## src/rtl/microsequencer_param_if.sv

```systemverilog
// Sequencer-facing bundle for microsequencer_param: microinstruction fields in,
// state/stack/loop/fault status out. master = microstore side, slave = sequencer.
interface microsequencer_param_if #(
  parameter int STATE_W     = 10,
  parameter int NCOND       = 4,
  parameter int STACK_DEPTH = 4,
  parameter int CNT_W       = 8
);
  localparam int SEL_W = (NCOND > 1) ? $clog2(NCOND) : 1;
  localparam int LVL_W = $clog2(STACK_DEPTH) + 1;

  logic [2:0]         ns_op;
  logic [SEL_W-1:0]   cond_sel;
  logic               cond_inv;
  logic [STATE_W-1:0] target;
  logic [STATE_W-1:0] ir_entry;
  logic [NCOND-1:0]   cond_in;
  logic               cnt_ld;
  logic [CNT_W-1:0]   cnt_val;
  logic [STATE_W-1:0] current_state;
  logic [STATE_W-1:0] next_state;
  logic [LVL_W-1:0]   stack_level;
  logic               loop_zero;
  logic               fault;
  logic [1:0]         fault_code;

  modport master (
    output ns_op, cond_sel, cond_inv, target, ir_entry, cond_in, cnt_ld, cnt_val,
    input  current_state, next_state, stack_level, loop_zero, fault, fault_code
  );

  modport slave (
    input  ns_op, cond_sel, cond_inv, target, ir_entry, cond_in, cnt_ld, cnt_val,
    output current_state, next_state, stack_level, loop_zero, fault, fault_code
  );
endinterface

```

## src/rtl/microsequencer_param.sv

```systemverilog
// Parametrised microsequencer: return stack, loop counter, WAIT and sticky faults.
// Optional WAIT watchdog is compiled in with `define MSEQ_WATCHDOG_EN.
module microsequencer_param #(
  parameter int STATE_W     = 10,
  parameter int NCOND       = 4,
  parameter int STACK_DEPTH = 4,
  parameter int CNT_W       = 8,
  parameter int RESET_STATE = 0,
  parameter int FAULT_STATE = 1,
  parameter int WDOG_LIMIT  = 255
) (
  input  logic                  clk,
  input  logic                  reset,
  microsequencer_param_if.slave bus
);
  localparam int PTR_W = $clog2(STACK_DEPTH);
  localparam int LVL_W = PTR_W + 1;

  typedef enum logic [2:0] {
    OP_INC, OP_JMP, OP_DISPATCH, OP_CJMP, OP_CALL, OP_RET, OP_LOOP, OP_WAIT
  } ns_op_t;

  logic [STATE_W-1:0] state_reg, state_next, inc;
  logic [LVL_W-1:0]   level_reg, level_next;
  logic [CNT_W-1:0]   cnt_reg, cnt_next;
  logic               fault_reg;
  logic [1:0]         code_reg;
  logic [1:0]         fault_kind;
  logic               push, cond_eff, stalling, wd_trip;
  logic [STATE_W-1:0] stack_mem [STACK_DEPTH];

  assign cond_eff = bus.cond_in[bus.cond_sel] ^ bus.cond_inv;
  assign stalling = (bus.ns_op == OP_WAIT) && !cond_eff;

`ifdef MSEQ_WATCHDOG_EN
  localparam int WD_W = $clog2(WDOG_LIMIT + 1);
  logic [WD_W-1:0] wd_reg;

  assign wd_trip = stalling && (wd_reg == WD_W'(WDOG_LIMIT));

  always_ff @(posedge clk or posedge reset) begin
    if (reset)
      wd_reg <= '0;
    else if (stalling && !wd_trip)
      wd_reg <= wd_reg + WD_W'(1);
    else
      wd_reg <= '0;
  end
`else
  // Never trips when the watchdog is compiled out.
  assign wd_trip = stalling && (WDOG_LIMIT < 0);
`endif

  always_comb begin
    inc        = state_reg + STATE_W'(1);
    state_next = inc;
    level_next = level_reg;
    cnt_next   = cnt_reg;
    push       = 1'b0;
    fault_kind = 2'b00;
    unique case (ns_op_t'(bus.ns_op))
      OP_INC:      ;
      OP_JMP:      state_next = bus.target;
      OP_DISPATCH: state_next = bus.ir_entry;
      OP_CJMP:     if (cond_eff) state_next = bus.target;
      OP_CALL: begin
        if (level_reg == LVL_W'(STACK_DEPTH)) begin
          fault_kind = 2'b01;
        end else begin
          push       = 1'b1;
          level_next = level_reg + LVL_W'(1);
          state_next = bus.target;
        end
      end
      OP_RET: begin
        if (level_reg == '0) begin
          fault_kind = 2'b10;
        end else begin
          level_next = level_reg - LVL_W'(1);
          state_next = stack_mem[PTR_W'(level_reg - LVL_W'(1))];
        end
      end
      OP_LOOP: begin
        if (cnt_reg != '0) begin
          cnt_next   = cnt_reg - CNT_W'(1);
          state_next = bus.target;
        end
      end
      OP_WAIT:     if (stalling) state_next = state_reg;
    endcase
    if (wd_trip)
      fault_kind = 2'b11;
    if (fault_kind != 2'b00)
      state_next = STATE_W'(FAULT_STATE);
    // A load wins over the decrement, but the LOOP above already used the old count.
    if (bus.cnt_ld)
      cnt_next = bus.cnt_val;
  end

  always_ff @(posedge clk or posedge reset) begin
    if (reset) begin
      state_reg <= STATE_W'(RESET_STATE);
      level_reg <= '0;
      cnt_reg   <= '0;
      fault_reg <= 1'b0;
      code_reg  <= 2'b00;
    end else begin
      state_reg <= state_next;
      level_reg <= level_next;
      cnt_reg   <= cnt_next;
      if (fault_kind != 2'b00 && !fault_reg) begin
        fault_reg <= 1'b1;
        code_reg  <= fault_kind;
      end
    end
  end

  always_ff @(posedge clk) begin
    if (push && !reset)
      stack_mem[level_reg[PTR_W-1:0]] <= inc;
  end

  assign bus.current_state = state_reg;
  assign bus.next_state    = state_next;
  assign bus.stack_level   = level_reg;
  assign bus.loop_zero     = (cnt_reg == '0);
  assign bus.fault         = fault_reg;
  assign bus.fault_code    = code_reg;
endmodule

```

## src/flat_wrapper.sv

```systemverilog
// flat-port wrapper written by rule: the top's interface ports become plain ports
module microsequencer_param_flat 
#(
  parameter int STATE_W     = 10,
  parameter int NCOND       = 4,
  parameter int STACK_DEPTH = 4,
  parameter int CNT_W       = 8,
  parameter int RESET_STATE = 0,
  parameter int FAULT_STATE = 1,
  parameter int WDOG_LIMIT  = 255
)
  (clk, reset, bus_ns_op, bus_cond_sel, bus_cond_inv, bus_target, bus_ir_entry, bus_cond_in, bus_cnt_ld, bus_cnt_val, bus_current_state, bus_next_state, bus_stack_level, bus_loop_zero, bus_fault, bus_fault_code);
  microsequencer_param_if #(.STATE_W(STATE_W), .NCOND(NCOND), .STACK_DEPTH(STACK_DEPTH), .CNT_W(CNT_W)) bus_i ();
  input  logic clk;
  input  logic reset;
  input wire logic [$bits(bus_i.ns_op)-1:0] bus_ns_op;
  input wire logic [$bits(bus_i.cond_sel)-1:0] bus_cond_sel;
  input wire logic [$bits(bus_i.cond_inv)-1:0] bus_cond_inv;
  input wire logic [$bits(bus_i.target)-1:0] bus_target;
  input wire logic [$bits(bus_i.ir_entry)-1:0] bus_ir_entry;
  input wire logic [$bits(bus_i.cond_in)-1:0] bus_cond_in;
  input wire logic [$bits(bus_i.cnt_ld)-1:0] bus_cnt_ld;
  input wire logic [$bits(bus_i.cnt_val)-1:0] bus_cnt_val;
  output wire logic [$bits(bus_i.current_state)-1:0] bus_current_state;
  output wire logic [$bits(bus_i.next_state)-1:0] bus_next_state;
  output wire logic [$bits(bus_i.stack_level)-1:0] bus_stack_level;
  output wire logic [$bits(bus_i.loop_zero)-1:0] bus_loop_zero;
  output wire logic [$bits(bus_i.fault)-1:0] bus_fault;
  output wire logic [$bits(bus_i.fault_code)-1:0] bus_fault_code;
  assign bus_i.ns_op = bus_ns_op;
  assign bus_i.cond_sel = bus_cond_sel;
  assign bus_i.cond_inv = bus_cond_inv;
  assign bus_i.target = bus_target;
  assign bus_i.ir_entry = bus_ir_entry;
  assign bus_i.cond_in = bus_cond_in;
  assign bus_i.cnt_ld = bus_cnt_ld;
  assign bus_i.cnt_val = bus_cnt_val;
  assign bus_current_state = bus_i.current_state;
  assign bus_next_state = bus_i.next_state;
  assign bus_stack_level = bus_i.stack_level;
  assign bus_loop_zero = bus_i.loop_zero;
  assign bus_fault = bus_i.fault;
  assign bus_fault_code = bus_i.fault_code;
  microsequencer_param #(.STATE_W(STATE_W), .NCOND(NCOND), .STACK_DEPTH(STACK_DEPTH), .CNT_W(CNT_W), .RESET_STATE(RESET_STATE), .FAULT_STATE(FAULT_STATE), .WDOG_LIMIT(WDOG_LIMIT)) u_core (.clk(clk), .reset(reset), .bus(bus_i));
endmodule
```

## config.mk

```make
export PLATFORM = ihp-sg13g2
export DESIGN_NAME = microsequencer_param_flat
export DESIGN_NICKNAME = d
export VERILOG_FILES = /design/src/rtl/microsequencer_param_if.sv /design/src/rtl/microsequencer_param.sv /design/src/flat_wrapper.sv
export SDC_FILE = /design/constraint.sdc
export NUM_CORES = 1
export LEC_CHECK = 0
export BUFFER_PORTS_ARGS = -buffer_cell sg13g2_buf_2
export CAP_MARGIN = 30
export CORE_MARGIN = 25
export CORE_UTILIZATION = 57
export DETAILED_ROUTE_END_ITERATION = 16
export PLACE_DENSITY = 0.82
export SYNTH_ARGS = -nofsm -noshare
export SYNTH_HDL_FRONTEND = slang
export SYNTH_SLANG_ARGS = --single-unit
```

## constraint.sdc

```tcl
create_clock -name clk -period 1.48 [get_ports clk]
set_input_delay 0 -clock clk [delete_from_list [all_inputs] [get_ports clk]]
set_output_delay 0 -clock clk [all_outputs]
set_load 0.1 [all_outputs]
```

After elaboration in Yosys (flattened, before gate mapping):

Memory sizes are Yosys's and may differ from the RTL's.
Index checks and enable logic that the tools add are counted.

* bits in registers: 24
* memory bits (writable): 40
* input bits: 41
* output and inout bits: 27
* memories kept: 1

* add/subtract/negate cells: 4
* magnitude comparators: 1
* equality and inequality tests: 10
* mux-type cells: 22
* bitwise gates (word level): 1
* reductions and logical operators: 15

Memory list
* u_core.stack_mem: depth 4, width 10, rd ports 1, clocked after Yosys merged registers in 0, wr ports 1, line microsequencer_param.sv:30 `logic [STATE_W-1:0] stack_mem [STACK_DEPTH];`

Operators with widths (count)
* $pmux 10 s7: 1
* $mux 10: 6
* $mux 8: 3
* $eq 3x3->1 const B: 5
* $add 10x1->10 const B: 1
* $logic_not 8->1: 1
* $reduce_bool 2->1: 4
* $reduce_bool 8->1: 1
* $sub 8x1->8 const B: 1
* $eq 3x2->1 const B: 2
* $mux 1: 6
* $mux 3: 2
* $pmux 3 s2: 1
* $ne 2x2->1 const B: 2
* $pmux 2 s2: 1
* $add 3x1->3 const B: 1
* $eq 3x1->1 const B: 1
* $logic_and 1x1->1: 3
* $logic_not 1->1: 3
* $logic_not 3->1: 1
* $lt 2x3->1 const B: 1
* $reduce_and 3->1: 1
* $sub 3x1->3 const B: 1
* $bmux 1 s2: 1
* other kinds (3): 3

Longest topological paths before layout:

Gate-level depths: netlist of run 1.

* depth in word-level cells: 8
* gate-level depth with buffers: 8
* gate-level depth less buffers: 6

Worst setup path after synthesis of run 1:

No wires, ideal clock.

* path type: register -> register
* start: register u_core.level_reg[1], in the netlist u_core.bus.stack_level[1]
* end: register u_core.state_reg[5], in the netlist u_core.bus.current_state[5]
* setup time: 0.411 ns
* arrival time: 2.134 ns
* required time: 1.069 ns
* path slack: -1.065 ns
* cell stages (with the launch flop): 7
* period minus slack after synthesis: 2.545 ns
* cells stage by stage: dfrbpq_1 buf_8 buf_2 buf_1 mux4_1 a22oi_1 nand4_1

* word-level cells in the longest chain between the ends: 5

RTL lines
* start, declared: line microsequencer_param.sv:24 `logic [LVL_W-1:0] level_reg, level_next;`
* start signal, assigned: line microsequencer_param.sv:109 `level_reg <= level_next;`
* $sub 3x1->3 (tied with other cells)
* $mem_v2 4x10 (tied with other cells)
* $mux 10 / $pmux 2 s2 (equally long branches): line microsequencer_param.sv:76, microsequencer_param.sv:61
* $pmux 10 s7 / $reduce_bool 2->1 (equally long branches): line microsequencer_param.sv:61, microsequencer_param.sv:93
* $mux 10 (*): line microsequencer_param.sv:93 `if (fault_kind != 2'b00)`
* via bus_next_state[5]: line flat_wrapper.sv:25 `output wire logic [$bits(bus_i.next_state)-1:0] bus_next_state;`
* end signal, assigned: line microsequencer_param.sv:102 `state_reg <= STATE_W'(RESET_STATE);`
* end signal, assigned: line microsequencer_param.sv:108 `state_reg <= state_next;`
* end, declared: line microsequencer_param.sv:23 `logic [STATE_W-1:0] state_reg, state_next, inc;`

Mark *: on every way through the listed nets, which the timed path passes. The rest lies on a longest branch.
A chain may end at the register's enable or synchronous reset.

Worst setup path after layout of run 1:

* start: register u_core.cnt_reg[5]
* end: output port bus_next_state[2]

* word-level cells in the longest chain between the ends: 4

RTL lines
* start, declared: line microsequencer_param.sv:25 `logic [CNT_W-1:0] cnt_reg, cnt_next;`
* start signal, assigned: line microsequencer_param.sv:110 `cnt_reg <= cnt_next;`
* $reduce_bool 8->1: line microsequencer_param.sv:84 `if (cnt_reg != '0) begin`
* $mux 10: line microsequencer_param.sv:84
* $pmux 10 s7: line microsequencer_param.sv:61 `unique case (ns_op_t'(bus.ns_op))`
* $mux 10: line microsequencer_param.sv:93
* end, declared: line flat_wrapper.sv:25

Every way passes these cells.

==> flow_summary.toml, run 1 <==
[route]
via_count = 3657
viasPerCell = 6.23
drt_wl_total_um = 16400
drtIter0Drc = 405
routedWlPerCell_um = 27.9
drc = 0
antenna_left = 0
first_pass_iters = 4

[final_layout]
final_cell_mix = "buf_2, buf_1, dfrbpq_1, a21oi_1"
regArea_sq_mm = 0.00316
final_common_cell = "buf_2"
final_nets = 615
fillers = 345
layout-drive-gt1-share_pct = 23.9
multi_input_area_sq_mm = 0.00295
largest_reg_flops = 40
n_antenna_cell = 0
post-route-util_pct = 84.3
area_growth_pct = 40.5

[cts]
clkTransAtPathRegs_ns = 0.03
numCtsBuffers = 17
insertion_delay_ns = 0.34
clk_path_buf_depth = 2
clockRootBuffer = "buf_4"
cts_max_level = 4
cts_sinks = 64
cts_tree = "built"

[power_and_ir_drop]
max-vdd-ir-drop_mv = 11.7
power_density_mw_per_mm2 = 816
p_int_uw = 5230
pwr-share-comb_pct = 33.1
p_sw_uw = 2210
p_sw_share_pct = 29.7
clkPwrFrac_pct = 19.4
seq_power_share_pct = 47.5
leakage_uw = 0.195

[floorplanning]
dieArea_sq_mm = 0.0246
fp.coreArea_sq_mm = 0.0108
start_util_pct = 60.0
nWellTaps = 0
rows = 27
io_pins = 68
die_h_um = 157
die_w_um = 157

[grt]
grt.overflow.total = 0
grt_max_degree = 17
antenna_found_initial = 0
grt_pass1_wl_um = 24600
grt_pass1_vias = 3515
track_usage_pct = 9.28

[status]
outcome = "finished, violations left"
violations = "max-fanout violations, negative setup slack"

[sta]
fin_worst_skew_ns = 0.00740
final_hold_viol_count = 0
tightestPinTransition_ns = 0.353
finalSetupTns_ns = -1.96
relSlewSlack_pct = 85.9
rsz0062_at_grt = "true"
max_freq_mhz = 581
drv_slew = 0
worst_slack_ns = -0.241
drv_fanout = 1
final-setup-viol-count = 10
period_minus_slack_ns = 1.72
finalCritPeriodShare_pct = 116

[worst_setup_path]
start_kind = "register"
crit_required_ns = 1.48
worst-path-max-fanout = 7
crit_type = "reg2out"
setup.worst_path.end_class = "output port"
arrival_ns = 1.72

[synth]
synth_area_per_cell_sq_um = 17.7
synth_comb_area_leader = "simple AND/OR/NAND/NOR gates"
synth.area.mux_share_pct = 7.54
yosysSeqAreaShare_pct = 48.3
synth_xor_area_share_pct = 4.92
yosys_warnings = 1
synth_cells = 367
synth_seq_cells = 64
yosysUniqueCellTypes = 34
synth-compound-area-share_pct = 14.2
synth_simple_gate_area_share_pct = 18.3
syn_area_sq_mm = 0.00650

[run]
cap_violations = 0

[min_path]
hp-class = "in2reg"

[place]
portBuffers = 67
gp_congestion = 0.513
dp_hpwl_um = 11300
==> worst max-delay path, stage by stage (launching register included) <==
cell and delay [ns]:
dfrbpq_2 0.20, nor4_2 0.24, a21oi_2 0.11, a221oi_1 0.13
buf_4 0.18, buf_1 0.10, a21o_1 0.11, nand4_1 0.10
buf_2 0.12, buf_16 0.09
==> stage by stage <==
stage / cell area [sq um] / hold WS (ns) / cells / power (uW) / worst slack (ns)
3_5_place_dp: 7880 / 0.173 / 505 / 5850 / 0.0125
3_3_place_gp: 7880 / 0.163 / 505 / 5760 / 0.104
5_1_grt: 9130 / 0.0112 / 587 / 7760 / -0.417
6_report: 9130 / 0.0295 / 587 / 7440 / -0.241
2_1_floorplan: 6860 / 0.0956 / 406 / 5120 / -0.748
4_1_cts: 9060 / 0.00634 / 579 / 7400 / -0.162
==> power by group through the flow <==
stage                     sequential [uW]  clock, uW  combinational, uW
after floorplan                      3820          0               1300
after global placement               3510          0               2250
after global routing                 3590       1550               2620
final                                3540       1440               2460
after detailed placement             3540          0               2310
after CTS                            3530       1450               2420
==> logic make-up after synthesis <==
logic type      after synthesis
buf+inv                      43
flops                        64
simple gates                129
compound gates               92
other cells                   1
mux                          16
xor+xnor                     22
==> Yosys cell counts, drive strengths merged <==
library cell	number	area share (%)
buf	20	4.8
a21o	11	2.2
a221oi	5	1.1
and2	1	0.14
o21ai	23	3.2
xnor2	15	3.4
or2	2	0.28
nor2	43	5.0
nand3b	1	0.20
nand2b	6	0.92
nor3	4	0.56
a21oi	43	6.0
nor4	9	2.2
and4	1	0.22
mux2	6	1.7
nand4	13	2.2
mux4	10	5.9
or4	3	0.67
nand3	6	0.84
xor2	7	1.6
nand2	26	2.9
inv	23	1.9
and3	4	0.78
nor2b	10	1.5
a22oi	10	1.7
tiehi	1	0.11
dfrbpq	64	48
==> what timing repair did <==
action,in CTS,in global routing
hold buffers,33,0
pin swaps,7,8
endpoints found under the hold margin,24,0
setup endpoints to repair,10,11
gates resized for setup,20,5
setup buffers,9,10
==> metal layers <==
| metal | wire length [um] | global-route usage [%] | vias up |
|---|---|---|---|
| Metal5 | 12 | 0 | - |
| Metal4 | 1130 | 0.263 | 2 |
| Metal3 | 6680 | 12.9 | 204 |
| Metal2 | 8570 | 25.5 | 1707 |
| Metal1 | - | - | 1744 |
==> cell type report <==
| cell class | count | area share [%] |
|---|---|---|
| Clock buffer | 32 | 5.49 |
| Multi-Input combinational cell | 259 | 32.3 |
| Sequential cell | 64 | 34.7 |
| Timing Repair Buffer | 169 | 23.0 |
| Inverter | 23 | 1.39 |
| Tie cell | 40 | 3.18 |
==> worst paths after layout <==
| path | from | endpoint | slack [ns] | cells after the start |
|---|---|---|---|---|
| max reg2reg | u_core.cnt_reg[5] | u_core.bus.current_state[1] | 0.14 | 7 |
| max in group asynchronous | reset | u_core.bus.current_state[3] | 0.52 | 5 |
| min reg2reg | u_core.stack_mem[1][9] | u_core.stack_mem[1][9] | 0.31 | 2 |
| min | bus_ns_op[2] | u_core.bus.stack_level[0] | 0.03 | 4 |
| max | u_core.cnt_reg[5] | bus_next_state[2] | -0.24 | 9 |
| min in group asynchronous | reset | u_core.bus.stack_level[2] | 0.41 | 3 |
Power figures use the tool's default switching activity.
==> run 2: changes to the inputs <==
--- a/config.mk
+++ b/config.mk
@@ -8,9 +8,8 @@
 export BUFFER_PORTS_ARGS = -buffer_cell sg13g2_buf_2
 export CAP_MARGIN = 30
 export CORE_MARGIN = 25
-export CORE_UTILIZATION = 57
+export CORE_UTILIZATION = 43
 export DETAILED_ROUTE_END_ITERATION = 16
-export PLACE_DENSITY = 0.82
 export SYNTH_ARGS = -nofsm -noshare
 export SYNTH_HDL_FRONTEND = slang
 export SYNTH_SLANG_ARGS = --single-unit
==> run 2 against run 1 <==
  * The run still ends with max-fanout violations, negative setup slack unresolved
  * Non-clock buffer count grew 6
  * Combinational power fell by 2%
  * Design area is essentially flat
  * Sequential power barely moved
  * First-iteration DRC count down 60%
  * Via count is 5.6% lower
  * Worst hold slack got worse by 0.0092 ns
  * Global-route usage is 2.1 points lower
==> flow_summary.toml, run 2 (synthesized netlist as in run 1, its figures left out) <==
[cts]
clk_path_buf_depth = 2
cts_tree = "built"
numCtsBuffers = 17
cts_max_level = 4
clkTransAtPathRegs_ns = 0.03
insertion_delay_ns = 0.33
clockRootBuffer = "buf_4"
cts_sinks = 64

[sta]
period_minus_slack_ns = 1.66
drv_fanout = 1
worst_slack_ns = -0.184
max_freq_mhz = 601
rsz0062_at_grt = "true"
relSlewSlack_pct = 84.6
final-setup-viol-count = 11
fin_worst_skew_ns = 0.00549
drv_slew = 0
hold_slack_ns = 0.0204
finalCritPeriodShare_pct = 112
tightestPinTransition_ns = 0.387
final_hold_viol_count = 0

[route]
routedWlPerCell_um = 26.2
antenna_left = 0
first_pass_iters = 4
drt_wl_total_um = 15600
viasPerCell = 5.82
drtIter0Drc = 162
drc = 0
via_count = 3454

[power_and_ir_drop]
p_sw_share_pct = 29.4
seq_power_share_pct = 47.8
leakage_uw = 0.422
pwr-share-comb_pct = 32.7
clkPwrFrac_pct = 19.5
p_int_uw = 5240
p_sw_uw = 2180
max-vdd-ir-drop_mv = 19.8
power_density_mw_per_mm2 = 812

[worst_setup_path]
setup.worst_path.end_class = "output port"
arrival_ns = 1.66
worst-path-max-fanout = 5
start_kind = "register"
crit_required_ns = 1.48
crit_type = "reg2out"

[floorplanning]
die_h_um = 173
io_pins = 68
rows = 32
start_util_pct = 43.9
die_w_um = 173
dieArea_sq_mm = 0.0299
fp.coreArea_sq_mm = 0.0148
nWellTaps = 0

[grt]
grt_pass1_wl_um = 24400
antenna_found_initial = 0
track_usage_pct = 7.15
grt_pass1_vias = 3542
grt_max_degree = 17
grt.overflow.total = 0

[place]
gp_congestion = 0.502
place_area_sq_mm = 0.00788
portBuffers = 67
dp_hpwl_um = 11700

[min_path]
hp-class = "in2reg"

[status]
outcome = "finished, violations left"
violations = "max-fanout violations, negative setup slack"

[final_layout]
area_growth_pct = 40.6
n_antenna_cell = 0
layout-drive-gt1-share_pct = 23.6
final_nets = 621
final_common_cell = "buf_2"
largest_reg_flops = 40
final_area_sq_mm = 0.00913
final_cell_mix = "buf_2, buf_1, dfrbpq_1, a21oi_1, tiehi"

[run]
cap_violations = 0
-- run 2: what timing repair did --
action,CTS,global route
pin swaps,9,2
hold endpoints to repair,21,0
endpoints found under the setup margin,10,13
setup buffers,20,7
gates resized for setup,22,6
hold buffers,31,0
-- run 2: critical path, cell delays in order, from the launching register on --
cell and delay [ns]:
dfrbpq_1 0.19, nor4_2 0.20, a21oi_2 0.11, a221oi_1 0.13
buf_2 0.16, buf_1 0.09, a21o_1 0.10, nand4_1 0.14
buf_2 0.13, buf_16 0.09
-- run 2: per-layer routing --
metal   share of wire (%)  vias up  wire (um)  GRT usage (%)
Metal4                4.6        2        714          0.234
Metal2                 52     1594       8060           17.9
Metal5               0.14        -         22              0
Metal3                 43       94       6770           11.2
Metal1                  -     1764          -              -
-- run 2: per-stage QoR --
step,utilization [%],setup TNS (ns),worst slack [ns],power [uW],cells
finish,61.7,-1.25,-0.184,7420,593
detailed placement,53.2,0,0.0617,5840,509
global route,61.7,-2.84,-0.314,7760,593
floorplan,-,-10.17,-0.748,5120,406
global placement,53.2,0,0.0962,5770,509
CTS,61.4,-1.08,-0.125,7450,592
-- run 2: final cells by class --
cell class	instances	area [sq um]
fillers	769	5670
multi-input cells	259	2940
flip-flops and latches	64	3160
repair buffers	175	2100
tie cells	40	290
inverters	23	129
clock buffers	32	501
-- run 2: power by group through the flow --
stage | combinational [uW] | sequential, uW | clock [uW]
floorplan | 1300 | 3820 | 0
global placement | 2220 | 3550 | 0
detailed placement | 2260 | 3580 | 0
CTS | 2430 | 3540 | 1480
global route | 2610 | 3600 | 1550
finish | 2420 | 3550 | 1450
-- run 2: final timing paths --
kind | slack, ns | endpoint | from | depth (start not counted)
min reg2reg | 0.30 | u_core.stack_mem[1][9] | u_core.stack_mem[1][9] | 2
max in group asynchronous | 0.54 | u_core.bus.current_state[9] | reset | 5
min in group asynchronous | 0.47 | u_core.bus.fault_code[1] | reset | 3
max reg2reg | -0.09 | u_core.bus.current_state[4] | u_core.cnt_reg[7] | 12
max | -0.18 | bus_next_state[9] | u_core.cnt_reg[7] | 9
min | 0.02 | u_core.bus.stack_level[2] | bus_ns_op[0] | 4
==> run 3: changes to the inputs <==
--- a/config.mk
+++ b/config.mk
@@ -10,6 +10,7 @@
 export CORE_MARGIN = 25
 export CORE_UTILIZATION = 43
 export DETAILED_ROUTE_END_ITERATION = 16
+export PLACE_DENSITY = 0.7
 export SYNTH_ARGS = -nofsm -noshare
 export SYNTH_HDL_FRONTEND = slang
 export SYNTH_SLANG_ARGS = --single-unit
==> run 3 against run 2 <==
  * The flow still finishes with violations (max-fanout violations, negative setup slack)
  * Clock skew shrank 0.0023 ns
  * Count of clock-buffer cells in the layout unchanged
  * Final cell count up 1.0%
  * Global-route usage fell by 0.087 points
==> flow_summary.toml, run 3 (synthesized netlist as in run 1, its figures left out) <==
[status]
violations = "max-fanout violations, negative setup slack"
outcome = "finished, violations left"

[final_layout]
final_nets = 627
largest_reg_flops = 40
fillers = 722
final_cell_mix = "buf_2, buf_1, dfrbpq_1, a21oi_1"
final_common_cell = "buf_2"
layout-drive-gt1-share_pct = 24.5
n_antenna_cell = 0
post-route-util_pct = 63.0
area_growth_pct = 43.5

[sta]
max_freq_mhz = 572
worst_slack_ns = -0.268
final-setup-viol-count = 12
drv_fanout = 1
period_minus_slack_ns = 1.75
hold_slack_ns = 0.0418
final_hold_viol_count = 0
rsz0062_at_grt = "true"
finalSetupTns_ns = -2.26
drv_slew = 0
tightestPinTransition_ns = 0.411
relSlewSlack_pct = 83.6
finalCritPeriodShare_pct = 118
fin_worst_skew_ns = 0.00320

[cts]
clk_path_buf_depth = 2
cts_sinks = 64
numCtsBuffers = 17
cts_max_level = 4
cts_tree = "built"
insertion_delay_ns = 0.33
clkTransAtPathRegs_ns = 0.03
clockRootBuffer = "buf_4"

[grt]
antenna_found_initial = 0
track_usage_pct = 7.07
grt_max_degree = 17
grt_pass1_wl_um = 24300
grt_pass1_vias = 3544
grt.overflow.total = 0

[run]
cap_violations = 0

[route]
first_pass_iters = 4
antenna_left = 0
drt_wl_total_um = 15500
drc = 0
via_count = 3449
viasPerCell = 5.76
routedWlPerCell_um = 25.9
drtIter0Drc = 154

[worst_setup_path]
arrival_ns = 1.75
crit_type = "reg2out"
setup.worst_path.end_class = "output port"
crit_family = "buffers and inverters"
cp.buffers_inverters = 5
crit_path_max_incr_delay_ns = 0.22
start_kind = "register"
worst-path-max-fanout = 7
cp_slowest_cell = "nor4_2"
path_cells = "nor4_2 -> a21oi_2 -> a221oi_1 -> buf_2 -> buf_1 -> a21o_1 -> nand4_1 -> buf_2 -> buf_8 -> buf_16"
crit_required_ns = 1.48
crit_top_cell = "buf_2"

[floorplanning]
die_h_um = 173
dieArea_sq_mm = 0.0299
die_w_um = 173
fp.coreArea_sq_mm = 0.0148
start_util_pct = 43.9
io_pins = 68
nWellTaps = 0
rows = 32

[power_and_ir_drop]
power_density_mw_per_mm2 = 802
p_total_uw = 7480
leakage_uw = 0.424
max-vdd-ir-drop_mv = 12.8

[place]
dp_hpwl_um = 11400
pre_cts_slack_ns = 0.0723
gp_congestion = 0.527
portBuffers = 67

[min_path]
hp-class = "in2reg"
[run 3: changes by cell type in the layout (fill, tap and decap cells not counted)]
| cell | previous run | this run |
|---|---|---|
| dfrbpq_2 | 16 | 18 |
| buf_2 | 77 | 78 |
| dlygate4sd3_1 | 31 | 32 |
| buf_4 | 4 | 2 |
| buf_8 | 19 | 26 |
| inv_2 | 2 | 1 |
| inv_1 | 21 | 22 |
| nor2_2 | 4 | 3 |
| nor2_1 | 39 | 40 |
| buf_16 | 9 | 10 |
| buf_1 | 67 | 65 |
| dfrbpq_1 | 48 | 46 |
[run 3: layer usage]
metal / wire (um) / vias up / GRT usage, %
Metal2: 8120 / 1585 / 17.5
Metal3: 6810 / 96 / 11.2
Metal5: 0 / - / 0
Metal1: - / 1768 / -
Metal4: 575 / 0 / 0.277
[run 3: cell type report]
type	instances	area (sq um)	area share, %
sequential	64	3170	34.0
multi-input combinational	259	2940	31.5
timing repair buffer	181	2300	24.6
clock buffer	32	501	5.37
tie	40	290	3.11
inverter	23	127	1.36
[run 3: repair_timing]
item,in CTS,in global routing
setup buffers,25,12
resized for setup,16,11
pin swaps,10,12
setup endpoints to repair,10,12
hold buffers,32,0
hold endpoints to repair,21,0
[run 3: path summary, 6_finish.rpt]
kind,from,slack [ns],endpoint,cells past startpoint
max,u_core.cnt_reg[7],-0.27,bus_next_state[5],10
min,bus_ns_op[2],0.04,u_core.bus.stack_level[0],4
min in group asynchronous,reset,0.48,u_core.bus.stack_level[0],3
max in group asynchronous,reset,0.67,u_core.cnt_reg[2],4
max reg2reg,u_core.cnt_reg[7],-0.21,u_core.bus.current_state[3],13
min reg2reg,u_core.stack_mem[3][9],0.30,u_core.stack_mem[3][9],2
[run 3: where the power goes]
group	internal (uW)	switching, uW
clock network	927	536
registers	3240	287
logic	1110	1380
[run 3: worst register-to-register path, stage by stage, from the launching register on]
cell	delay, ns
dfrbpq_2	0.19
nor4_2	0.22
a21oi_2	0.12
a221oi_1	0.10
buf_2	0.15
a21o_1	0.12
nand4_1	0.19
buf_1	0.12
buf_2	0.07
buf_1	0.06
buf_1	0.06
buf_1	0.07
buf_1	0.06
buf_1	0.06
[run 3: through the flow]
stage	instance area (sq um)	cells
after global placement	7930	504
after floorplan	6860	406
after detailed placement	7930	504
after global routing	9320	599
after CTS	9200	593
final	9320	599
